## config.mk

```make
export PLATFORM = asap7
export DESIGN_NAME = muldiv_hilo_ctrl
export DESIGN_NICKNAME = d
export VERILOG_FILES = /design/src/rtl/muldiv_hilo_ctrl.sv
export SDC_FILE = /design/constraint.sdc
export NUM_CORES = 1
export LEC_CHECK = 0
export ABC_AREA = 1
export BUFFER_PORTS_ARGS = -buffer_cell BUFx2_ASAP7_75t_R
export CAP_MARGIN = 10
export CORE_UTILIZATION = 30
export CORNER = BC
export CTS_CLUSTER_DIAMETER = 10
export DETAILED_ROUTE_END_ITERATION = 6
export MAX_ROUTING_LAYER = M5
export PLACE_DENSITY = 0.54
export RECOVER_POWER = 50
export SETUP_SLACK_MARGIN = 20.0
export SLEW_MARGIN = 20
export SYNTH_ARGS = -nofsm -noshare
export SYNTH_HDL_FRONTEND = slang
export SYNTH_SLANG_ARGS = --single-unit
```

## constraint.sdc

```tcl
# times in ps, capacitances in fF
create_clock -name clk -period 470 [get_ports clk]
set_input_delay 23.5 -clock clk [delete_from_list [all_inputs] [get_ports clk]]
set_output_delay 23.5 -clock clk [all_outputs]
set_load 0.5 [all_outputs]
```

## src/rtl/muldiv_hilo_ctrl.sv

```systemverilog
// muldiv_hilo_ctrl: multi-cycle MULT/MULTU/DIV/DIVU sequencer owning the HI/LO
// registers of the EX stage. Operands are reduced to magnitudes on accept,
// iterated one bit per cycle (shift-add / restoring shift-subtract), then
// sign-corrected and written to HI/LO. Also serves MFHI/MFLO and MTHI/MTLO and
// raises a stall while the unit is busy.
module muldiv_hilo_ctrl #(
    parameter int XLEN  = 32,
    parameter int CNT_W = 5
) (
    input  logic            clk,
    input  logic            rst,
    input  logic            start_i,
    input  logic [1:0]      op_i,
    input  logic [XLEN-1:0] a_i,
    input  logic [XLEN-1:0] b_i,
    input  logic            hl_rd_i,
    input  logic            hl_wr_i,
    input  logic            hl_sel_i,
    input  logic [XLEN-1:0] hl_wdata_i,
    output logic [XLEN-1:0] hl_rdata_o,
    output logic [XLEN-1:0] hi_o,
    output logic [XLEN-1:0] lo_o,
    output logic            busy_o,
    output logic            stall_o,
    output logic            done_o,
    output logic            dz_o
);

    typedef enum logic [2:0] {
        ST_IDLE = 3'd0,
        ST_PREP = 3'd1,
        ST_CALC = 3'd2,
        ST_FIX  = 3'd3,
        ST_DONE = 3'd4
    } state_t;

    localparam logic [CNT_W-1:0] CNT_LAST = CNT_W'(XLEN - 1);

    state_t              state_q;
    logic [CNT_W-1:0]    cnt_q;
    logic [1:0]          op_q;        // op_q[1]: divide, op_q[0]: unsigned
    logic [XLEN-1:0]     mag_a_q;
    logic [XLEN-1:0]     mag_b_q;
    logic                neg_res_q;   // result (product / quotient) negative
    logic                neg_rem_q;   // dividend negative -> remainder negative
    logic [2*XLEN-1:0]   acc_q;       // product, or {remainder, quotient/dividend}
    logic [XLEN-1:0]     hi_q;
    logic [XLEN-1:0]     lo_q;
    logic                busy_q;
    logic                done_q;
    logic                dz_q;

    logic                neg_a_d;
    logic                neg_b_d;
    logic [XLEN-1:0]     mag_a_d;
    logic [XLEN-1:0]     mag_b_d;
    logic [XLEN:0]       mul_sum_d;
    logic [2*XLEN-1:0]   mul_next_d;
    logic [XLEN:0]       rem_sh_d;
    logic [XLEN+1:0]     trial_d;
    logic                q_bit_d;
    logic [XLEN-1:0]     rem_next_d;
    logic [2*XLEN-1:0]   div_next_d;
    logic [2*XLEN-1:0]   prod_fix_d;
    logic [XLEN-1:0]     quo_fix_d;
    logic [XLEN-1:0]     rem_fix_d;

    // Operand magnitudes and signs for the op being presented (signed ops only).
    always_comb begin
        neg_a_d = ~op_i[0] & a_i[XLEN-1];
        neg_b_d = ~op_i[0] & b_i[XLEN-1];
        mag_a_d = neg_a_d ? (~a_i + {{(XLEN-1){1'b0}}, 1'b1}) : a_i;
        mag_b_d = neg_b_d ? (~b_i + {{(XLEN-1){1'b0}}, 1'b1}) : b_i;
    end

    // One iteration of shift-add multiply and restoring divide, plus final sign fix.
    always_comb begin
        mul_sum_d  = {1'b0, acc_q[2*XLEN-1:XLEN]}
                   + (acc_q[0] ? {1'b0, mag_a_q} : {(XLEN+1){1'b0}});
        mul_next_d = {mul_sum_d, acc_q[XLEN-1:1]};

        rem_sh_d   = {acc_q[2*XLEN-1:XLEN], acc_q[XLEN-1]};
        trial_d    = {1'b0, rem_sh_d} - {2'b00, mag_b_q};
        q_bit_d    = ~trial_d[XLEN+1];
        rem_next_d = q_bit_d ? trial_d[XLEN-1:0] : rem_sh_d[XLEN-1:0];
        div_next_d = {rem_next_d, acc_q[XLEN-2:0], q_bit_d};

        prod_fix_d = neg_res_q ? (~acc_q + {{(2*XLEN-1){1'b0}}, 1'b1}) : acc_q;
        quo_fix_d  = neg_res_q ? (~acc_q[XLEN-1:0] + {{(XLEN-1){1'b0}}, 1'b1})
                               : acc_q[XLEN-1:0];
        rem_fix_d  = neg_rem_q ? (~acc_q[2*XLEN-1:XLEN] + {{(XLEN-1){1'b0}}, 1'b1})
                               : acc_q[2*XLEN-1:XLEN];
    end

    // Sequencer FSM with datapath, HI/LO ownership and registered status outputs.
    always_ff @(posedge clk) begin
        if (rst) begin
            state_q   <= ST_IDLE;
            cnt_q     <= {CNT_W{1'b0}};
            op_q      <= 2'b00;
            mag_a_q   <= {XLEN{1'b0}};
            mag_b_q   <= {XLEN{1'b0}};
            neg_res_q <= 1'b0;
            neg_rem_q <= 1'b0;
            acc_q     <= {(2*XLEN){1'b0}};
            hi_q      <= {XLEN{1'b0}};
            lo_q      <= {XLEN{1'b0}};
            busy_q    <= 1'b0;
            done_q    <= 1'b0;
            dz_q      <= 1'b0;
        end else begin
            done_q <= 1'b0;
            dz_q   <= 1'b0;
            case (state_q)
                ST_IDLE, ST_DONE: begin
                    // MTHI/MTLO lands now; a same-cycle op overwrites at completion.
                    if (hl_wr_i) begin
                        if (hl_sel_i) hi_q <= hl_wdata_i;
                        else          lo_q <= hl_wdata_i;
                    end
                    if (start_i) begin
                        op_q      <= op_i;
                        mag_a_q   <= mag_a_d;
                        mag_b_q   <= mag_b_d;
                        neg_res_q <= neg_a_d ^ neg_b_d;
                        neg_rem_q <= neg_a_d;
                        busy_q    <= 1'b1;
                        state_q   <= ST_PREP;
                    end else begin
                        busy_q    <= 1'b0;
                        state_q   <= ST_IDLE;
                    end
                end
                ST_PREP: begin
                    cnt_q <= {CNT_W{1'b0}};
                    if (op_q[1] && (mag_b_q == {XLEN{1'b0}})) begin
                        busy_q  <= 1'b0;
                        done_q  <= 1'b1;
                        dz_q    <= 1'b1;
                        state_q <= ST_DONE;
                    end else begin
                        acc_q   <= op_q[1] ? {{XLEN{1'b0}}, mag_a_q}
                                           : {{XLEN{1'b0}}, mag_b_q};
                        state_q <= ST_CALC;
                    end
                end
                ST_CALC: begin
                    acc_q <= op_q[1] ? div_next_d : mul_next_d;
                    cnt_q <= cnt_q + {{(CNT_W-1){1'b0}}, 1'b1};
                    if (cnt_q == CNT_LAST) state_q <= ST_FIX;
                    else                   state_q <= ST_CALC;
                end
                ST_FIX: begin
                    if (op_q[1]) begin
                        hi_q <= rem_fix_d;
                        lo_q <= quo_fix_d;
                    end else begin
                        hi_q <= prod_fix_d[2*XLEN-1:XLEN];
                        lo_q <= prod_fix_d[XLEN-1:0];
                    end
                    busy_q  <= 1'b0;
                    done_q  <= 1'b1;
                    state_q <= ST_DONE;
                end
                default: begin
                    busy_q  <= 1'b0;
                    state_q <= ST_IDLE;
                end
            endcase
        end
    end

    assign hl_rdata_o = hl_sel_i ? hi_q : lo_q;
    assign stall_o    = busy_q & (start_i | hl_rd_i | hl_wr_i);
    assign hi_o       = hi_q;
    assign lo_o       = lo_q;
    assign busy_o     = busy_q;
    assign done_o     = done_q;
    assign dz_o       = dz_q;

endmodule

```

==> results of run 1 <==
logic make-up (layout without fill, tap and decap cells):
kind of cell | after synthesis | count (layout) | synth area share, %
AOI/OAI and AO/OA | 1097 | 1097 | 35.1
xor gates and xnor gates | 159 | 159 | 7.47
adders and majority gates | 4 | 4 | 0.196
buffers and inverters | 649 | 1015 | 10.7
DFF | 206 | 206 | 17.5
and+or+nand+nor | 1068 | 1068 | 29.0
registers in the layout, summed over array words and instances (netlist names):
signal	count
neg_res_q	1
dz_o	1
busy_o	1
op_q	1
acc_q	64
neg_rem_q	1
lo_o	32
mag_b_q	32
mag_a_q	32
cnt_q	5
state_q	3
hi_o	32
done_o	1
per-stage QoR:
| stage | setup WS, ps | instance area [um^2] |
|---|---|---|
| after global placement | 122 | 355 |
| after global routing | 96.9 | 385 |
| after detailed placement | 121 | 355 |
| after floorplan | 184 | 343 |
| after CTS | 115 | 385 |
| final | 106 | 385 |
Yosys cell counts, types with 3 or more instances:
library cell | instances | area [um^2]
INVx1 | 442 | 19.3
NAND2x1 | 400 | 35.0
NOR2x1 | 327 | 28.6
AO21x1 | 282 | 24.7
AOI21x1 | 281 | 32.8
OAI21x1 | 255 | 29.7
OA21x2 | 208 | 21.2
DFFHQNx1 | 206 | 60.1
BUFx2 | 124 | 9.04
XOR2x2 | 122 | 19.6
AND3x1 | 106 | 9.27
AND2x2 | 86 | 7.52
INVx2 | 33 | 1.92
AOI211x1 | 31 | 5.42
NAND3x1 | 30 | 4.81
XNOR2x2 | 29 | 4.65
NOR2x2 | 27 | 3.94
AND4x1 | 26 | 2.65
AOI221x1 | 17 | 3.47
BUFx6f | 17 | 2.48
NAND2x2 | 14 | 2.04
BUFx3 | 13 | 1.14
OR2x2 | 13 | 1.14
OA211x2 | 12 | 1.40
BUFx4f | 9 | 1.05
NOR3x1 | 9 | 1.44
OR3x1 | 9 | 0.787
OR4x1 | 9 | 0.919
OAI22x1 | 8 | 1.17
OR5x1 | 8 | 0.933
XOR2x1 | 5 | 0.875
BUFx12f | 4 | 1.05
AND2x4 | 3 | 0.437
INVx3 | 3 | 0.219
XNOR2x1 | 3 | 0.525
final cells by class:
type,count,area (um^2)
sequential,206,60.1
timing repair buffer,499,37.2
fill,5708,745
inverter,479,21.6
tap,311,9.07
clock buffer,24,6.93
multi-input combinational,2328,246
clock inverter,13,3.75
worst max-delay path by stage:
stage                     slack, ps   endpoint  cells after the start
final                           106  acc_q[61]                     13
after global routing             97  acc_q[61]                     13
after CTS                       115  acc_q[61]                     13
after detailed placement        121  acc_q[61]                     13
after global placement          122  acc_q[61]                     13
after floorplan                 184  acc_q[63]                     15
where the power goes:
part / internal, mW / switching, mW
registers: 0.748 / 0.0942
clock network: 0.454 / 0.380
logic: 0.456 / 0.605
total: 1.66 / 1.08
metal layers:
| layer | vias to the layer above | global-route usage (%) | wire [um] | share of wire [%] |
|---|---|---|---|---|
| M1 | 11000 | - | - | - |
| M2 | 16200 | 25.5 | 4780 | 44 |
| M3 | 1484 | 19.6 | 5120 | 47 |
| M4 | 133 | 2.00 | 851 | 7.8 |
| M5 | 0 | 1.05 | 162 | 1.5 |
| M6 | 0 | - | 0 | 0 |
| M7 | - | - | 0 | 0 |
worst min-delay path, cell delays in order:
cell    delay (ps)
BUFx2           10
BUFx2           12
INVx1            7
XOR2x2          19
OA21x2          16
==> flow_summary.ini, run 1 <==
[run_status]
status = finished with violations
violations = capacitance limit, slew limit

[drt]
ant_nets = 0
drt_wl_total_mm = 10.9
vias = 28800
drt_iter0_drc = 394
dr.pass1.iters = 4
via_per_inst = 7.47
drc = 0
wire_per_inst_um = 2.83

[cells_and_area]
drive_above_1_share_pct = 31.0
nNetsFinal = 3641
final_common_cell = BUFx2
antenna_cells = 0
areaGrowthSynthToFinish_pct = 12.3
final_cell_mix = BUFx2 (465), INVx1 (438), NAND2x1 (400), NOR2x1 (327), AO21x1 (282)
stdcell_count = 3860
post-route-util_pct = 34.1

[logic_synthesis]
synth_warnings = 1
synth-seq-cells = 206
synthesis.nets = 3289
ys_async_sr_fraction_pct = 0
synth_area_um2 = 343
synthCells = 3183
seq_area_frac_synth_pct = 17.5
synthDistinctLibCells = 43
synthFlopType = DFFHQNx1
syn_area_per_cell_um2 = 0.108

[clock_tree]
post_cts_resize_count = 0
clk_latency_ps = 74
cts.sinks = 206
cts_root_buf = BUFx8
cts_setup_buffers = 0
clkTransAtPathRegs_ps = 14
cts_tree = done
cts_max_path_buffers = 3
cts-hold-fix-buffers = 259
numCtsBuffers = 21
htree_num_levels = 1

[timing]
setup_viol = 0
tns_ps = 0
fmax_ghz = 2.75
drv_slew = 60
clock_skew_ps = 10.4
min_period_ps = 364
tightestPinTransition_ps = 393
maxSlewHeadroom_pct = -22.8
fin_crit_sh_pct = 77.5
rsz0062_at_grt = false
hold_viol = 0
whs_ps = 4.35

[grt]
grt_usage_pct = 12.9
grt_pass1_vias = 24900
grt_pass1_wl_mm = 15.6
grt_max_degree = 72
overflow = 0

[power_and_ir_drop]
leakagePower_nw = 253
p_per_area_nw_per_um2 = 7110
irDropWorstVdd_mv = 3.75
p_total_mw = 2.74

[place]
numPortBuffers = 203
dp.final_hpwl_mm = 8.72
gp_congestion = 0.716
dp_cells = 3564

[setup_path]
crit_path_start = acc_q[33]
worstSetupStartpointType = flop
reg2reg_setup_slack_ps = 106
r2r_cells = 13
max_stage_delay_ps = 84
cp_slowest_cell = DFFHQNx1
path_class = reg -> reg
r2r-end = acc_q[61]
cp-end-kind = flop
path_buf_inv = 2
critPathRequiredTime_ps = 525
crit_arrival_ps = 419
worstPathCellList = NOR2x1 -> INVx1 -> OAI21x1 -> AOI21x1 -> OAI21x1 -> AOI21x1 -> OAI21x1 -> BUFx3 -> NAND2x1 -> NOR2x1 -> NOR2x1 -> OAI21x1 -> AOI21x1
path_delay_family = compound AO/OA/AOI/OAI gates
path_common_cell = OAI21x1
path_max_fanout = 19
rr_startpoint = acc_q[33]

[flow_run]
cap_violations = 1

[floorplanning]
core_area_um2 = 1130
rows = 124
die-width_um = 35.8
ios = 204
initial_core_util_pct = 30.3
dieArea_um2 = 1280
die_y_um = 35.8

[min_path]
hold_depth = 5
min_to = mag_a_q[16]
hold_class = in -> reg
min_from = a_i[16]
(Power assumes the default switching activity.)
==> run 2: changes to the inputs <==
==> constraint.sdc (replaced) <==
# times in ps, capacitances in fF
create_clock -name clk -period 340 [get_ports clk]
set_input_delay 17 -clock clk [delete_from_list [all_inputs] [get_ports clk]]
set_output_delay 17 -clock clk [all_outputs]
set_load 0.5 [all_outputs]
==> run 2 against run 1 <==
The run now ends clean. Combinational power increased by 43%. Count of clock-buffer cells in the layout fell by 3. Register-to-register slack got worse by 78 ps. Non-clock buffer count up 160. Highest routed layer unchanged. Sequential power up 37%. Global-route usage grew 0.38 points. Setup slack got worse by 78 ps. Core utilization rose by 1.1 points. Die area stayed put. Final cell count is 4.1% higher. Hold slack better by 0.078 ps. Critical path depth unchanged.
==> flow_summary.ini, run 2 (synthesis gave the netlist of run 1 again) <==
[power_and_ir_drop]
p_per_area_nw_per_um2 = 9480
p_int_mw = 2.26
swShare_pct = 40.1
power.switching_mw = 1.51
p_total_mw = 3.77
leakagePower_nw = 264
pwr-share-comb_pct = 40.4
irDropWorstVdd_mv = 4.29
clkPwrFrac_pct = 29.0
power_frac_seq_pct = 30.5

[setup_path]
path_max_fanout = 23
r2r_cells = 13
cp-end-kind = flop
r2r-end = acc_q[60]
crit_arrival_ps = 368
rr_startpoint = acc_q[0]
critPathRequiredTime_ps = 396
reg2reg_setup_slack_ps = 27
worstSetupStartpointType = flop
path_class = reg -> reg

[clock_tree]
numCtsBuffers = 20
cts.sinks = 206
cts_max_path_buffers = 3
clkTransAtPathRegs_ps = 13
cts_setup_buffers = 0
clk_latency_ps = 75
htree_num_levels = 1
cts_root_buf = BUFx8
post_cts_resize_count = 0
cts_tree = done

[cells_and_area]
antenna_cells = 0
postLayoutCellArea_um2 = 398
nNetsFinal = 3800
post-route-util_pct = 35.2
drive_above_1_share_pct = 33.9
largest-register = acc_q
final_common_cell = BUFx2
largest_register_ffs = 64
final_cell_mix = BUFx2 (580), INVx1 (437), NAND2x1 (400), NOR2x1 (327), AO21x1 (282)
areaGrowthSynthToFinish_pct = 16.0

[place]
gp_congestion = 0.722
numPortBuffers = 203
place_worst_setup_slack_ps = 41.6
placed_area_um2 = 360
dp.final_hpwl_mm = 9.05

[run_status]
status = complete, no violations

[grt]
grt_usage_pct = 13.3
grt_pass1_wl_mm = 16.0
grt_pass1_vias = 25800
overflow = 0
grt_max_degree = 73

[floorplanning]
initial_core_util_pct = 30.3
core_area_um2 = 1130
rows = 124
die-width_um = 35.8
die_y_um = 35.8
dieArea_um2 = 1280
ios = 204

[timing]
drv_slew = 0
setup_viol = 0
tightestPinTransition_ps = 198
maxSlewHeadroom_pct = 38.2
rsz0062_at_grt = false
min_period_ps = 313
setup_slack_ps = 27.3
fmax_ghz = 3.20
tns_ps = 0
clock_skew_ps = 11.3
fin_crit_sh_pct = 92.0
hold_viol = 0

[min_path]
min_to = neg_res_q
min_from = start_i
hold_depth = 5
hold_class = in -> reg

[drt]
via_per_inst = 7.38
vias = 29700
wire_per_inst_um = 2.78
drt_wl_total_mm = 11.2
drc = 0
ant_nets = 0
drt_iter0_drc = 488
dr.pass1.iters = 4

[flow_run]
cap_violations = 0
## run 2: how the worst max path moves through the flow
stage	slack, ps	from	cells past startpoint	end
4_1_cts	36	acc_q[0]	13	acc_q[58]
3_5_place_dp	42	acc_q[0]	13	acc_q[58]
5_1_grt	22	acc_q[8]	15	hi_o[18]
2_1_floorplan	54	acc_q[0]	15	acc_q[63]
6_report	27	acc_q[0]	13	acc_q[60]
3_3_place_gp	46	acc_q[0]	13	acc_q[53]
## run 2: final cells by class
class,instances,area (um^2)
Sequential cell,206,60.1
Timing Repair Buffer,659,50.0
Inverter,479,21.7
Tap cell,311,9.07
Multi-Input combinational cell,2328,246
Clock inverter,14,4.58
Fill cell,5776,732
Clock buffer,21,6.09
## run 2: per-stage QoR
| step | cells | hold slack [ps] |
|---|---|---|
| floorplan | 3183 | 21.3 |
| global placement | 3612 | 36.1 |
| detailed placement | 3612 | 36.1 |
| CTS | 4018 | 0.102 |
| global route | 4018 | 2.92 |
| finish | 4018 | 4.43 |
## run 2: what timing repair did
| action | CTS | global route |
|---|---|---|
| hold buffers | 371 | 0 |
| endpoints found under the setup margin | 0 | 0 |
| endpoints found under the hold margin | 135 | 0 |
## run 2: power by group through the flow
stage	clock network, mW	registers (mW)	logic (mW)
after floorplan	0	1.14	1.18
after global placement	0	1.18	1.40
after detailed placement	0	1.18	1.40
after CTS	1.10	1.15	1.52
after global routing	1.13	1.16	1.58
final	1.10	1.15	1.52
## run 2: routing by layer
metal | vias to the layer above | global-route usage [%] | wire length (um)
M7 | - | - | 0
M6 | 0 | - | 0
M5 | 0 | 1.15 | 179
M4 | 157 | 2.57 | 1060
M3 | 1628 | 19.8 | 5140
M2 | 16500 | 26.1 | 4790
M1 | 11400 | - | -
## run 2: worst max-delay path: stages, from the launching register on
cell and delay [ps]:
DFFHQNx2 53, BUFx6f 29, NOR2x1 30, XOR2x2 35, NAND2x1 12, NOR2x1 11
NAND2x1 11, NOR2x1 13, OAI21x1 19, AOI21x1 17, AND2x2 20, NOR2x1 9
OAI21x1 8, AOI21x1 13
==> run 3: changes to the inputs <==
--- a/config.mk
+++ b/config.mk
@@ -12,8 +12,9 @@
 export CORNER = BC
 export CTS_CLUSTER_DIAMETER = 10
 export DETAILED_ROUTE_END_ITERATION = 6
+export GPL_TIMING_DRIVEN = 0
 export MAX_ROUTING_LAYER = M5
-export PLACE_DENSITY = 0.54
+export PLACE_DENSITY_LB_ADDON = 0.08
 export RECOVER_POWER = 50
 export SETUP_SLACK_MARGIN = 20.0
 export SLEW_MARGIN = 20
==> run 3 against run 2 <==
First-iteration DRC count down 46%. Register-to-register slack about the same. Clock skew down 2.6 ps. Setup slack better by 1.2 ps. Largest cell class unchanged. Critical path type unchanged. Hold slack better by 0.68 ps. Clock power about the same. Largest power group unchanged. Die area unchanged.
==> flow_summary.ini, run 3 (synthesis gave the netlist of run 1 again) <==
[setup_path]
critPathRequiredTime_ps = 394
max_stage_delay_ps = 61
path_delay_family = compound AO/OA/AOI/OAI gates
cp-end-kind = flop
path_class = reg -> reg
path_common_cell = OAI21x1
worstPathCellList = INVx3 -> NAND2x1 -> OAI21x1 -> AOI21x1 -> OAI21x1 -> INVx2 -> OAI21x1 -> AOI21x1 -> BUFx6f -> NOR2x1 -> OAI21x1 -> NAND2x1 -> AOI21x1
path_max_fanout = 10
path_buf_inv = 3
rr_startpoint = acc_q[54]
cp_slowest_cell = DFFHQNx1
worstSetupStartpointType = flop
crit_path_start = acc_q[54]
crit_arrival_ps = 366

[place]
placed_area_um2 = 367
gp_congestion = 0.719
place_worst_setup_slack_ps = 6.52
dp.final_hpwl_mm = 11.3
numPortBuffers = 202
dp_cells = 3696

[timing]
min_period_ps = 311
clock_skew_ps = 8.74
tns_ps = 0
maxSlewHeadroom_pct = 74.2
fmax_ghz = 3.21
fin_crit_sh_pct = 91.6
setup_slack_ps = 28.5
rsz0062_at_grt = true
whs_ps = 5.10
setup_viol = 0
drv_slew = 0
hold_viol = 0
tightestPinTransition_ps = 82.4

[floorplanning]
initial_core_util_pct = 30.3
die_y_um = 35.8
dieArea_um2 = 1280
ios = 204
die-width_um = 35.8
core_area_um2 = 1130
rows = 124

[drt]
wire_per_inst_um = 3.31
drt_wl_total_mm = 13.5
drt_iter0_drc = 264
dr.pass1.iters = 4
vias = 30000
drc = 0
via_per_inst = 7.39
ant_nets = 0

[min_path]
hold_class = in -> reg
min_from = hl_wdata_i[23]

[power_and_ir_drop]
irDropWorstVdd_mv = 4.57
leakagePower_nw = 270
p_per_area_nw_per_um2 = 9490
p_total_mw = 3.81

[grt]
overflow = 0
grt_pass1_vias = 27000
grt_usage_pct = 16.0
grt_pass1_wl_mm = 18.5
use_m4_pct = 2.46
use_m2_pct = 28.3
grt_max_degree = 22
m3_usage_pct = 26.7
busiest_layer = M2

[cells_and_area]
final_common_cell = BUFx2
stdcell_count = 4062
nNetsFinal = 3844
antenna_cells = 0
fill_cells = 6004
post-route-util_pct = 35.5
largest_register_ffs = 64
largest-register = acc_q
areaGrowthSynthToFinish_pct = 17.0
final_cell_mix = BUFx2 (646), INVx1 (435), NAND2x1 (400), NOR2x1 (325), AO21x1 (282)
drive_above_1_share_pct = 34.8
postLayoutCellArea_um2 = 401

[flow_run]
cap_violations = 0

[run_status]
status = complete, no violations

[clock_tree]
clkTransAtPathRegs_ps = 15
cts_root_buf = BUFx8
cts_tree = done
numCtsBuffers = 20
cts.sinks = 206
clk_latency_ps = 74
htree_num_levels = 1
cts_max_path_buffers = 3
## run 3: cell count changes in the layout (fill, tap and decap cells not counted), sizes merged
cell / delta
BUF: +45
INV: +1
CKINVDC: -2
## run 3: routing by layer
metal | routed length, um | part of all wire, % | up-vias
M2 | 5500 | 41 | 17000
M5 | 299 | 2.2 | 0
M7 | 0 | 0 | -
M3 | 6760 | 50 | 1385
M4 | 902 | 6.7 | 160
M6 | 0 | 0 | 0
M1 | - | - | 11400
## run 3: final cells by class
| cell class | instances | area, um^2 | share of cell area (%) |
|---|---|---|---|
| multi-input cells | 2328 | 246 | 61.4 |
| flip-flops and latches | 206 | 60.1 | 15.0 |
| repair buffers | 533 | 39.0 | 9.72 |
| inverters | 479 | 21.7 | 5.41 |
| plain buffers | 170 | 15.1 | 3.75 |
| well taps | 311 | 9.07 | 2.26 |
| clock buffers | 22 | 6.33 | 1.58 |
| clock inverters | 13 | 3.76 | 0.937 |
## run 3: where the power goes
part	total (mW)	internal, mW	switching [mW]
Sequential	1.14	1.03	0.109
Clock	1.09	0.577	0.511
Combinational	1.58	0.666	0.910
Total	3.81	2.28	1.53
## run 3: what timing repair did
action | CTS | global route
pin swaps | 1 | 7
hold buffers | 320 | 0
hold endpoints to repair | 130 | 0
gates resized for setup | 1 | 16
endpoints found under the setup margin | 21 | 32
setup buffers | 3 | 8
## run 3: worst register-to-register path, stage by stage, from the launching register on
cell and delay [ps]:
DFFHQNx1 61, INVx3 31, NAND2x1 26, OAI21x1 14, AOI21x1 18, OAI21x1 16, INVx2 12, OAI21x1 10
AOI21x1 30, BUFx6f 29, NOR2x1 13, OAI21x1 16, NAND2x1 10, AOI21x1 10
## run 3: worst paths after layout
| kind | slack [ps] | to | depth (start not counted) |
|---|---|---|---|
| max reg2reg | 29 | acc_q[48] | 13 |
| min | 5 | lo_o[23] | 7 |
| max | 29 | acc_q[48] | 13 |
| min reg2reg | 46 | hi_o[18] | 2 |
